--- src/rtl/cfg_reg_pkg.sv ---
// Shared constants for the system configuration register file: address map
// of the exported registers and the bit layout of the UART configuration byte.
package cfg_reg_pkg;

  // Exported register addresses (ALU operands, UART config, clock divider)
  localparam int ADDR_ALU_OP_A  = 0;
  localparam int ADDR_ALU_OP_B  = 1;
  localparam int ADDR_UART_CFG  = 2;
  localparam int ADDR_DIV_RATIO = 3;

  // UART_CFG field offsets
  localparam int UART_PAR_EN       = 0;
  localparam int UART_PAR_TYPE     = 1;
  localparam int UART_PRESCALE_LSB = 2;
  localparam int UART_PRESCALE_MSB = 7;
  localparam int UART_CFG_W        = UART_PRESCALE_MSB + 1;

  // Builds the UART_CFG reset byte from its three field values.
  // Only the low bits of each argument are meaningful.
  function automatic logic [UART_CFG_W-1:0] uart_cfg_reset(input int prescale,
                                                           input int par_type,
                                                           input int par_en);
    logic [UART_CFG_W-1:0] v;
    logic [31:0]           p;
    logic [31:0]           t;
    logic [31:0]           e;
    p = prescale;
    t = par_type;
    e = par_en;
    v = '0;
    v[UART_PAR_EN]                             = e[0];
    v[UART_PAR_TYPE]                           = t[0];
    v[UART_PRESCALE_MSB:UART_PRESCALE_LSB]     = p[5:0];
    return v;
  endfunction

endpackage

--- src/rtl/cfg_reg_file_if.sv ---
// Controller-side bus of the configuration register file plus the flat
// export bus that feeds the ALU, UART and clock divider.
interface cfg_reg_file_if #(
  parameter int WIDTH      = 8,
  parameter int ADDR_W     = 4,
  parameter int NUM_EXPORT = 4
);

  logic [WIDTH-1:0]            WrData;
  logic [ADDR_W-1:0]           Address;
  logic                        WrEn;
  logic                        RdEn;
  logic                        Lock;
  logic [WIDTH-1:0]            RdData;
  logic                        RdData_Valid;
  logic                        Err;
  logic                        Cfg_Update;
  logic [NUM_EXPORT*WIDTH-1:0] REG_Export;

  // System controller side
  modport master (
    output WrData, Address, WrEn, RdEn, Lock,
    input  RdData, RdData_Valid, Err, Cfg_Update, REG_Export
  );

  // Register file side
  modport slave (
    input  WrData, Address, WrEn, RdEn, Lock,
    output RdData, RdData_Valid, Err, Cfg_Update, REG_Export
  );

endinterface

--- src/rtl/cfg_reg_access_chk.sv ---
// Combinational access qualification: decides whether the current request is
// a legal read, a legal write, or must be rejected with an error strobe.
module cfg_reg_access_chk
  import cfg_reg_pkg::*;
#(
  parameter int DEPTH      = 16,
  parameter int ADDR_W     = 4,
  parameter int NUM_EXPORT = 4
) (
  input  logic [ADDR_W-1:0] Address,
  input  logic              WrEn,
  input  logic              RdEn,
  input  logic              Lock,
  input  logic [DEPTH-1:0]  RO_MASK,
  output logic              rd_ok,
  output logic              wr_ok,
  output logic              err
);

  localparam int IDX_W = (DEPTH > 1) ? $clog2(DEPTH) : 1;

  logic [IDX_W-1:0] w_idx;
  logic             w_in_range;
  logic             w_exported;
  logic             w_ro;
  logic             w_locked;
  logic             w_rd_only;
  logic             w_wr_only;

  assign w_in_range = (32'(Address) < 32'(DEPTH));
  assign w_exported = (32'(Address) < 32'(NUM_EXPORT));
  assign w_idx      = IDX_W'(Address);

  // Out-of-range addresses never consult the mask; they are rejected anyway
  assign w_ro       = w_in_range & RO_MASK[w_idx];
  assign w_locked   = Lock & w_exported;

  // A simultaneous read and write is a collision, neither side is serviced
  assign w_rd_only  = RdEn & ~WrEn;
  assign w_wr_only  = WrEn & ~RdEn;

  assign rd_ok = w_rd_only & w_in_range;
  assign wr_ok = w_wr_only & w_in_range & ~w_ro & ~w_locked;
  assign err   = (RdEn & WrEn)
               | (w_rd_only & ~w_in_range)
               | (w_wr_only & ~wr_ok);

endmodule

--- src/rtl/cfg_reg_file.sv ---
// Parametrised system configuration register file. Holds DEPTH registers,
// exports the lowest NUM_EXPORT continuously, and flags rejected accesses
// and value changes of exported registers with one-cycle strobes.
module cfg_reg_file
  import cfg_reg_pkg::*;
#(
  parameter int               WIDTH         = 8,
  parameter int               DEPTH         = 16,
  parameter int               ADDR_W        = 4,
  parameter int               NUM_EXPORT    = 4,
  parameter logic [DEPTH-1:0] RO_MASK       = '0,
  parameter int               PARITY_ENABLE = 0,
  parameter int               PARITY_TYPE   = 0,
  parameter int               PRESCALE      = 8,
  parameter int               DIV_RATIO     = 8
) (
  input  logic           CLK,
  input  logic           RST,
  cfg_reg_file_if.slave  bus
);

  localparam int IDX_W = (DEPTH > 1) ? $clog2(DEPTH) : 1;

  localparam logic [WIDTH-1:0] L_UART_RST =
    WIDTH'(uart_cfg_reset(PRESCALE, PARITY_TYPE, PARITY_ENABLE));
  localparam logic [WIDTH-1:0] L_DIV_RST  = WIDTH'(DIV_RATIO);

  logic [WIDTH-1:0]            r_mem [DEPTH];
  logic [WIDTH-1:0]            r_rd_data;
  logic                        r_rd_valid;
  logic                        r_err;
  logic                        r_cfg_update;

  logic                        w_rd_ok;
  logic                        w_wr_ok;
  logic                        w_err;
  logic                        w_rd_only;
  logic                        w_exported;
  logic                        w_changed;
  logic [IDX_W-1:0]            w_idx;
  logic [NUM_EXPORT*WIDTH-1:0] w_export;

  cfg_reg_access_chk #(
    .DEPTH      (DEPTH),
    .ADDR_W     (ADDR_W),
    .NUM_EXPORT (NUM_EXPORT)
  ) u_access_chk (
    .Address (bus.Address),
    .WrEn    (bus.WrEn),
    .RdEn    (bus.RdEn),
    .Lock    (bus.Lock),
    .RO_MASK (RO_MASK),
    .rd_ok   (w_rd_ok),
    .wr_ok   (w_wr_ok),
    .err     (w_err)
  );

  assign w_idx      = IDX_W'(bus.Address);
  assign w_rd_only  = bus.RdEn & ~bus.WrEn;
  assign w_exported = (32'(bus.Address) < 32'(NUM_EXPORT));
  assign w_changed  = (r_mem[w_idx] != bus.WrData);

  // Storage, read data and strobes; strobes default low so each pulse is one cycle
  always_ff @(posedge CLK) begin
    if (RST) begin
      for (int i = 0; i < DEPTH; i++) begin
        r_mem[i] <= '0;
      end
      r_mem[ADDR_UART_CFG]  <= L_UART_RST;
      r_mem[ADDR_DIV_RATIO] <= L_DIV_RST;
      r_rd_data    <= '0;
      r_rd_valid   <= 1'b0;
      r_err        <= 1'b0;
      r_cfg_update <= 1'b0;
    end else begin
      r_rd_valid   <= 1'b0;
      r_cfg_update <= 1'b0;
      r_err        <= w_err;
      // Out-of-range reads still complete, returning zero alongside Err
      if (w_rd_only) begin
        r_rd_valid <= 1'b1;
        r_rd_data  <= w_rd_ok ? r_mem[w_idx] : '0;
      end
      if (w_wr_ok) begin
        r_mem[w_idx] <= bus.WrData;
        r_cfg_update <= w_exported & w_changed;
      end
    end
  end

  // Flatten the exported registers onto the export bus
  always_comb begin
    w_export = '0;
    for (int i = 0; i < NUM_EXPORT; i++) begin
      w_export[i*WIDTH +: WIDTH] = r_mem[i];
    end
  end

  assign bus.RdData       = r_rd_data;
  assign bus.RdData_Valid = r_rd_valid;
  assign bus.Err          = r_err;
  assign bus.Cfg_Update   = r_cfg_update;
  assign bus.REG_Export   = w_export;

endmodule
--- src/flat_wrapper.sv ---
// flat-port wrapper written by rule: the top's interface ports become plain ports
module cfg_reg_file_flat import cfg_reg_pkg::*;
#(
  parameter int               WIDTH         = 8,
  parameter int               DEPTH         = 16,
  parameter int               ADDR_W        = 4,
  parameter int               NUM_EXPORT    = 4,
  parameter logic [DEPTH-1:0] RO_MASK       = '0,
  parameter int               PARITY_ENABLE = 0,
  parameter int               PARITY_TYPE   = 0,
  parameter int               PRESCALE      = 8,
  parameter int               DIV_RATIO     = 8
)
  (CLK, RST, bus_WrData, bus_Address, bus_WrEn, bus_RdEn, bus_Lock, bus_RdData, bus_RdData_Valid, bus_Err, bus_Cfg_Update, bus_REG_Export);
  cfg_reg_file_if #(.WIDTH(WIDTH), .ADDR_W(ADDR_W), .NUM_EXPORT(NUM_EXPORT)) bus_i ();
  input  logic CLK;
  input  logic RST;
  input wire logic [$bits(bus_i.WrData)-1:0] bus_WrData;
  input wire logic [$bits(bus_i.Address)-1:0] bus_Address;
  input wire logic [$bits(bus_i.WrEn)-1:0] bus_WrEn;
  input wire logic [$bits(bus_i.RdEn)-1:0] bus_RdEn;
  input wire logic [$bits(bus_i.Lock)-1:0] bus_Lock;
  output wire logic [$bits(bus_i.RdData)-1:0] bus_RdData;
  output wire logic [$bits(bus_i.RdData_Valid)-1:0] bus_RdData_Valid;
  output wire logic [$bits(bus_i.Err)-1:0] bus_Err;
  output wire logic [$bits(bus_i.Cfg_Update)-1:0] bus_Cfg_Update;
  output wire logic [$bits(bus_i.REG_Export)-1:0] bus_REG_Export;
  assign bus_i.WrData = bus_WrData;
  assign bus_i.Address = bus_Address;
  assign bus_i.WrEn = bus_WrEn;
  assign bus_i.RdEn = bus_RdEn;
  assign bus_i.Lock = bus_Lock;
  assign bus_RdData = bus_i.RdData;
  assign bus_RdData_Valid = bus_i.RdData_Valid;
  assign bus_Err = bus_i.Err;
  assign bus_Cfg_Update = bus_i.Cfg_Update;
  assign bus_REG_Export = bus_i.REG_Export;
  cfg_reg_file #(.WIDTH(WIDTH), .DEPTH(DEPTH), .ADDR_W(ADDR_W), .NUM_EXPORT(NUM_EXPORT), .RO_MASK(RO_MASK), .PARITY_ENABLE(PARITY_ENABLE), .PARITY_TYPE(PARITY_TYPE), .PRESCALE(PRESCALE), .DIV_RATIO(DIV_RATIO)) u_core (.CLK(CLK), .RST(RST), .bus(bus_i));
endmodule
--- config.mk ---
export PLATFORM = asap7
export DESIGN_NAME = cfg_reg_file_flat
export DESIGN_NICKNAME = d
export VERILOG_FILES = /design/src/rtl/cfg_reg_pkg.sv /design/src/rtl/cfg_reg_file_if.sv /design/src/rtl/cfg_reg_access_chk.sv /design/src/rtl/cfg_reg_file.sv /design/src/flat_wrapper.sv
export SDC_FILE = /design/constraint.sdc
export NUM_CORES = 1
export LEC_CHECK = 0
export BUFFER_PORTS_ARGS = -buffer_cell BUFx2_ASAP7_75t_R
export CAP_MARGIN = 15
export CORE_MARGIN = 2
export CORE_UTILIZATION = 38
export CORNER = WC
export CTS_CLUSTER_SIZE = 25
export DETAILED_ROUTE_END_ITERATION = 10
export HOLD_SLACK_MARGIN = 6.0
export PLACE_DENSITY = 0.53
export SETUP_SLACK_MARGIN = 40.0
export SLEW_MARGIN = 10
export SYNTH_ARGS = -nofsm -noshare
export SYNTH_HDL_FRONTEND = slang
export SYNTH_SLANG_ARGS = --single-unit
--- constraint.sdc ---
# times in ps, capacitances in fF
create_clock -name CLK -period 880 [get_ports CLK]
set_input_delay 176 -clock CLK [delete_from_list [all_inputs] [get_ports CLK]]
set_output_delay 176 -clock CLK [all_outputs]
set_load 5 [all_outputs]
==> flow_summary.yaml, run 1 <==
logic_synthesis:
  yosysUniqueCellTypes: 29
  async_reset_ff_share_pct: 0
  synth_area_leaders: "DFFHQNx1 37%, OAI21x1 13%, OA21x2 11%"
  ys_warn_count: 1
  mappedNetlistArea_um2: 109
  synth-seq-cells: 139
  synth_nets: 856
  synth_top_area_share_pct: 37.1
  ys_top_cells_by_count: "139 x DFFHQNx1, 122 x OAI21x1, 117 x OA21x2"
  avgSynthCellArea_um2: 0.130
  ys_seq_area_share_pct: 37.1
  netlist_instances: 839
  yosys.area.top_type: "DFFHQNx1"
  synthFlopType: "DFFHQNx1"
  synth.most_common_cell: "DFFHQNx1"
setup_path:
  worstPathArrival_ps: 710
  cpPeakStageDelay_ps: 87
  critPathMaxFanout: 22
  critPathKind: "in -> reg"
  cp_slowest_cell: "INVx1"
  critPathRequiredTime_ps: 973
  r2r_end: "u_core.bus.Cfg_Update"
  reg2reg_slack_ps: 440
  start_kind: "input pin"
  crit_chain: "BUFx2 -> INVx1 -> AND2x2 -> OA211x2 -> OR4x1 -> XOR2x2 -> AO21x1 -> AO211x2 -> OA31x2"
  cp-end-kind: "flip-flop"
  rr_worst_depth: 7
  r2r_start: "u_core.r_mem[1][7]"
routing:
  wl_um: 2510
  ant_nets: 0
  m3_length_um: 1280
  wire_per_inst_um: 2.58
  m2_length_um: 1010
  dr.pass1.iters: 4
  drcViolationCount: 0
  vias: 7290
  via_per_inst: 7.52
  first_iter_violations: 136
  wl_m4_um: 152
final_layout:
  diodes: 0
  fin_util_pct: 40.4
  stdcell_area_um2: 114
  nets: 850
  drive_gt1_share_pct: 39.0
  syn_to_final_growth_pct: 4.42
floorplanning:
  die_y_um: 20.9
  placementRows: 62
  io_pins: 60
  start_util_pct: 38.7
  coreArea_um2: 282
  die_w_um: 20.9
  die_area_um2: 439
global_routing:
  overflow: 0
  track_usage_pct: 6.97
  grt_first_pass_wirelength_um: 3790
  grt_max_degree: 64
  grt_pass1_vias: 6716
hold_path:
  min_to: "u_core.bus.Err"
  min_from: "bus_WrEn"
  min_path_cells: 2
  worstHoldPathType: "in -> reg"
sta:
  maxSlewHeadroom_pct: 14.4
  slew_violations: 0
  final-setup-viol-count: 0
  fin_crit_ps: 617
  hold_viol_final: 0
  final.setup.worst_slack_ps: 263
  clock.fmax_mhz: 1620
  hold_slack_ps: 76.8
  worst_pin_slew_ps: 274
  finalClockSkew_ps: 9.23
  rsz0062_at_grt: "no"
  finalSetupTns_ps: 0
  fin_crit_sh_pct: 70.1
cts:
  cts.sinks: 139
  hold_buffers: 0
  cts-root-buf: "BUFx4"
  post_cts_resize_count: 0
  clockBufferDepth: 2
  tritoncts: "done"
  postCtsSetupRepairBufs: 0
  clk_pin_slew_worst_paths_ps: 24
  htree_levels: 4
  clock_latency_ps: 125
  cts_made_buffers: 17
pwr:
  p_leak_nw: 1660
  pwr_density_cell_nw_per_um2: 2970
  ir_worst_vdd_mv: 0.910
place:
  dpl-instance-area_um2: 109
  io_buffers: 59
  hpwlAfterDp_um: 1750
  place_congestion: 0.574
  pre_cts_ws_ps: 146
run_status:
  status: "finished, final reports clean"
flow_run:
  maxCapViolCount: 0
-- stage by stage --
stage | power (W) | cells
2_1_floorplan | 0.000193 | 839
3_3_place_gp | 0.000197 | 938
3_5_place_dp | 0.000198 | 938
4_1_cts | 0.000340 | 970
5_1_grt | 0.000347 | 970
6_report | 0.000338 | 970
-- power by group --
group	internal, W	leakage (nW)	switching (W)	total [W]
combinational	0.0000161	1200	0.0000225	0.0000398
sequential	0.000151	354	0.00000153	0.000153
clock	0.0000862	103	0.0000595	0.000146
total	0.000253	1660	0.0000835	0.000338
-- flip-flops by register name, indices dropped and copies added (netlist names) --
signal and count:
u_core.bus.Cfg_Update 1, u_core.bus.Err 1, u_core.bus.RdData 8, u_core.bus.RdData_Valid 1
u_core.r_mem 128
-- worst max-delay path by stage --
stage	to	startpoint	slack, ps	cells after the start
after floorplan	u_core.r_mem[0][5]	bus_Address[2]	314	10
after global placement	u_core.bus.Cfg_Update	bus_Address[3]	153	9
after detailed placement	u_core.bus.Cfg_Update	bus_Address[3]	146	9
after CTS	u_core.bus.Cfg_Update	bus_Address[3]	270	9
after global routing	u_core.bus.Cfg_Update	bus_Address[3]	246	9
final	u_core.bus.Cfg_Update	bus_Address[3]	263	9
-- routing by layer --
layer	vias up	track usage, %	part of all wire [%]
M5	0	1.46	2.6
M3	295	15.1	51
M2	4122	15.2	40
M7	-	0	0
M6	0	0	0
M1	2823	-	-
M4	50	1.81	6.1
-- area by class of cell --
cell class	count	area (um2)
Tap cell	124	3.62
Clock buffer	25	4.61
Fill cell	1400	168
Sequential cell	139	40.5
Clock inverter	7	0.598
Multi-Input combinational cell	530	56.2
Timing Repair Buffer	62	4.72
Inverter	83	3.72
-- cells in the final DEF, fill, tap and decap left out, types with 2 or more instances in the layout --
cell type,netlist,routed
BUFx4f,5,3
INVx3,2,6
BUFx5,0,2
INVx2,2,2
INVx1,79,79
AO33x2,4,4
AOI211x1,8,8
INVx5,0,3
DFFHQNx1,139,139
AND3x1,18,18
NAND2x1,66,66
OR4x1,6,6
OR2x2,25,25
OA21x2,117,117
OA211x2,54,54
BUFx4,0,2
OR3x1,23,23
OAI21x1,122,122
AND2x2,9,9
BUFx10,0,20
XOR2x2,13,13
BUFx2,46,58
AO21x1,39,39
XNOR2x2,8,8
NOR2x1,13,13
-- cell families (layout without fill, tap and decap cells) --
logic type / after synthesis / count (layout) / synth area share [%]
XOR/XNOR: 22 / 22 / 3.25
AND/OR/NAND/NOR: 160 / 160 / 12.9
buffers and inverters: 170 / 177 / 11.4
AO/OA/AOI/OAI: 348 / 348 / 35.3
flip-flops: 139 / 139 / 37.1
-- critical path: cells and delay by family --
family	cells	cell delay, ps
and+or+nand+nor	2	139
xor gates and xnor gates	1	56
buffers and inverters	2	157
AOI/OAI and AO/OA	4	169
Note: power is estimated with default switching activity, not from simulation.
==> run 2, diff against run 1 <==
==> constraint.sdc (replaced) <==
# times in ps, capacitances in fF
create_clock -name CLK -period 625 [get_ports CLK]
set_input_delay 125 -clock CLK [delete_from_list [all_inputs] [get_ports CLK]]
set_output_delay 125 -clock CLK [all_outputs]
set_load 5 [all_outputs]
==> flow_summary.yaml, run 2 (synthesis results as in run 1) <==
run_status:
  status: "finished, final reports clean"
hold_path:
  min_from: "bus_WrEn"
  worstHoldPathType: "in -> reg"
  min_path_cells: 2
  min_to: "u_core.bus.Err"
setup_path:
  path_buf_inv: 3
  critPathMaxFanout: 17
  r2r_start: "u_core.r_mem[1][7]"
  cp-end-kind: "flip-flop"
  reg2reg_slack_ps: 191
  critPathTopFamily: "compound AO/OA/AOI/OAI gates"
  cp_slowest_cell: "BUFx2"
  rr_worst_depth: 7
  start_kind: "input pin"
  cpPeakStageDelay_ps: 85
  r2r_end: "u_core.bus.Cfg_Update"
  crit_chain: "BUFx4 -> INVx2 -> BUFx2 -> OAI21x1 -> AO21x1 -> XOR2x2 -> OA211x2 -> AO21x1 -> AO211x2 -> OA31x2"
  critPathRequiredTime_ps: 722
  critPathKind: "in -> reg"
  worstPathArrival_ps: 567
  cpMostUsedCell: "AO21x1"
pwr:
  p_clk_share_pct: 47.7
  p_comb_share_pct: 10.8
  ir_worst_vdd_mv: 1.55
  p_sw_share_pct: 24.0
  pwr_density_cell_nw_per_um2: 4430
  intPower_w: 0.000392
  p_sw_w: 0.000124
  pwr-share-seq_pct: 41.5
  p_leak_nw: 1720
final_layout:
  nets: 870
  final_common_cell: "DFFHQNx1"
  largest_reg_flops: 128
  final_cell_mix: "139 x DFFHQNx1, 122 x OAI21x1, 117 x OA21x2"
  syn_to_final_growth_pct: 7.07
  diodes: 0
  drive_gt1_share_pct: 40.3
  top_register: "u_core.r_mem"
routing:
  dr.pass1.iters: 4
  ant_nets: 0
  drcViolationCount: 0
  via_per_inst: 7.44
  vias: 7363
  wl_um: 2500
  first_iter_violations: 154
  wire_per_inst_um: 2.53
cts:
  clk_pin_slew_worst_paths_ps: 26
  htree_levels: 4
  cts.sinks: 139
  postCtsSetupRepairBufs: 0
  clock_latency_ps: 126
  post_cts_resize_count: 0
  cts-root-buf: "BUFx4"
  tritoncts: "done"
  clockBufferDepth: 2
  cts_made_buffers: 17
  hold_buffers: 0
floorplanning:
  die_y_um: 20.9
  io_pins: 60
  placementRows: 62
  die_w_um: 20.9
  die_area_um2: 439
  start_util_pct: 38.7
  coreArea_um2: 282
sta:
  fin_crit_ps: 470
  hold_slack_ps: 23.1
  maxSlewHeadroom_pct: 21.3
  clock.fmax_mhz: 2130
  finalSetupTns_ps: 0
  rsz0062_at_grt: "no"
  finalClockSkew_ps: 8.48
  hold_viol_final: 0
  slew_violations: 0
  final-setup-viol-count: 0
  worst_pin_slew_ps: 252
  fin_crit_sh_pct: 75.2
global_routing:
  grt_first_pass_wirelength_um: 3770
  grt_pass1_vias: 6657
  grt_max_degree: 66
  track_usage_pct: 6.91
  overflow: 0
place:
  place_congestion: 0.560
  io_buffers: 59
  hpwlAfterDp_um: 1770
flow_run:
  maxCapViolCount: 0
## run 2: cell count changes in the layout (fill, tap and decap cells not counted), moves of 2 or more
cell and delta:
BUFx2 +14, BUFx24 +4, BUFx3 +4, BUFx10 -2, BUFx4f -2, INVx3 -2
## run 2: cell type report
type / count / area [um2]
clock buffers: 24 / 5.64
clock inverters: 7 / 0.889
fillers: 1359 / 165
inverters: 83 / 3.72
multi-input cells: 530 / 56.2
flip-flops and latches: 139 / 40.5
well taps: 124 / 3.62
repair buffers: 82 / 6.28
## run 2: layer usage
layer / up-vias / wire length (um) / global-route usage (%)
M1: 2864 / - / -
M2: 4125 / 1040 / 16.0
M3: 327 / 1230 / 14.1
M4: 47 / 161 / 1.57
M5: 0 / 65 / 1.85
M6: 0 / 0 / 0
M7: - / 0 / 0
## run 2: stage by stage
| stage | util (%) | instance area [um2] | setup WS, ps | power, W | instances |
|---|---|---|---|---|---|
| after global placement | 39.1 | 110 | 28.6 | 0.000278 | 958 |
| after detailed placement | 39.1 | 110 | 28.2 | 0.000278 | 958 |
| after CTS | 41.4 | 117 | 156 | 0.000519 | 989 |
| final | 41.4 | 117 | 155 | 0.000517 | 989 |
| after floorplan | - | 109 | 110 | 0.000271 | 839 |
| after global routing | 41.4 | 117 | 150 | 0.000528 | 989 |
## run 2: power groups by stage
stage	Combinational, W	Clock, W	Sequential, W
floorplan	0.0000496	0	0.000222
global placement	0.0000561	0	0.000222
detailed placement	0.0000563	0	0.000222
CTS	0.0000564	0.000248	0.000215
global route	0.0000588	0.000255	0.000215
finish	0.0000560	0.000247	0.000215
## run 2: worst max-delay path by stage
stage | from | endpoint | slack (ps) | cells past startpoint
floorplan | bus_Address[2] | u_core.r_mem[0][5] | 110 | 10
global placement | bus_Address[0] | u_core.bus.Cfg_Update | 29 | 9
detailed placement | bus_Address[0] | u_core.bus.Cfg_Update | 28 | 10
CTS | bus_Address[0] | u_core.bus.Cfg_Update | 156 | 10
global route | bus_Address[0] | u_core.bus.Cfg_Update | 150 | 10
finish | bus_Address[0] | u_core.bus.Cfg_Update | 155 | 10
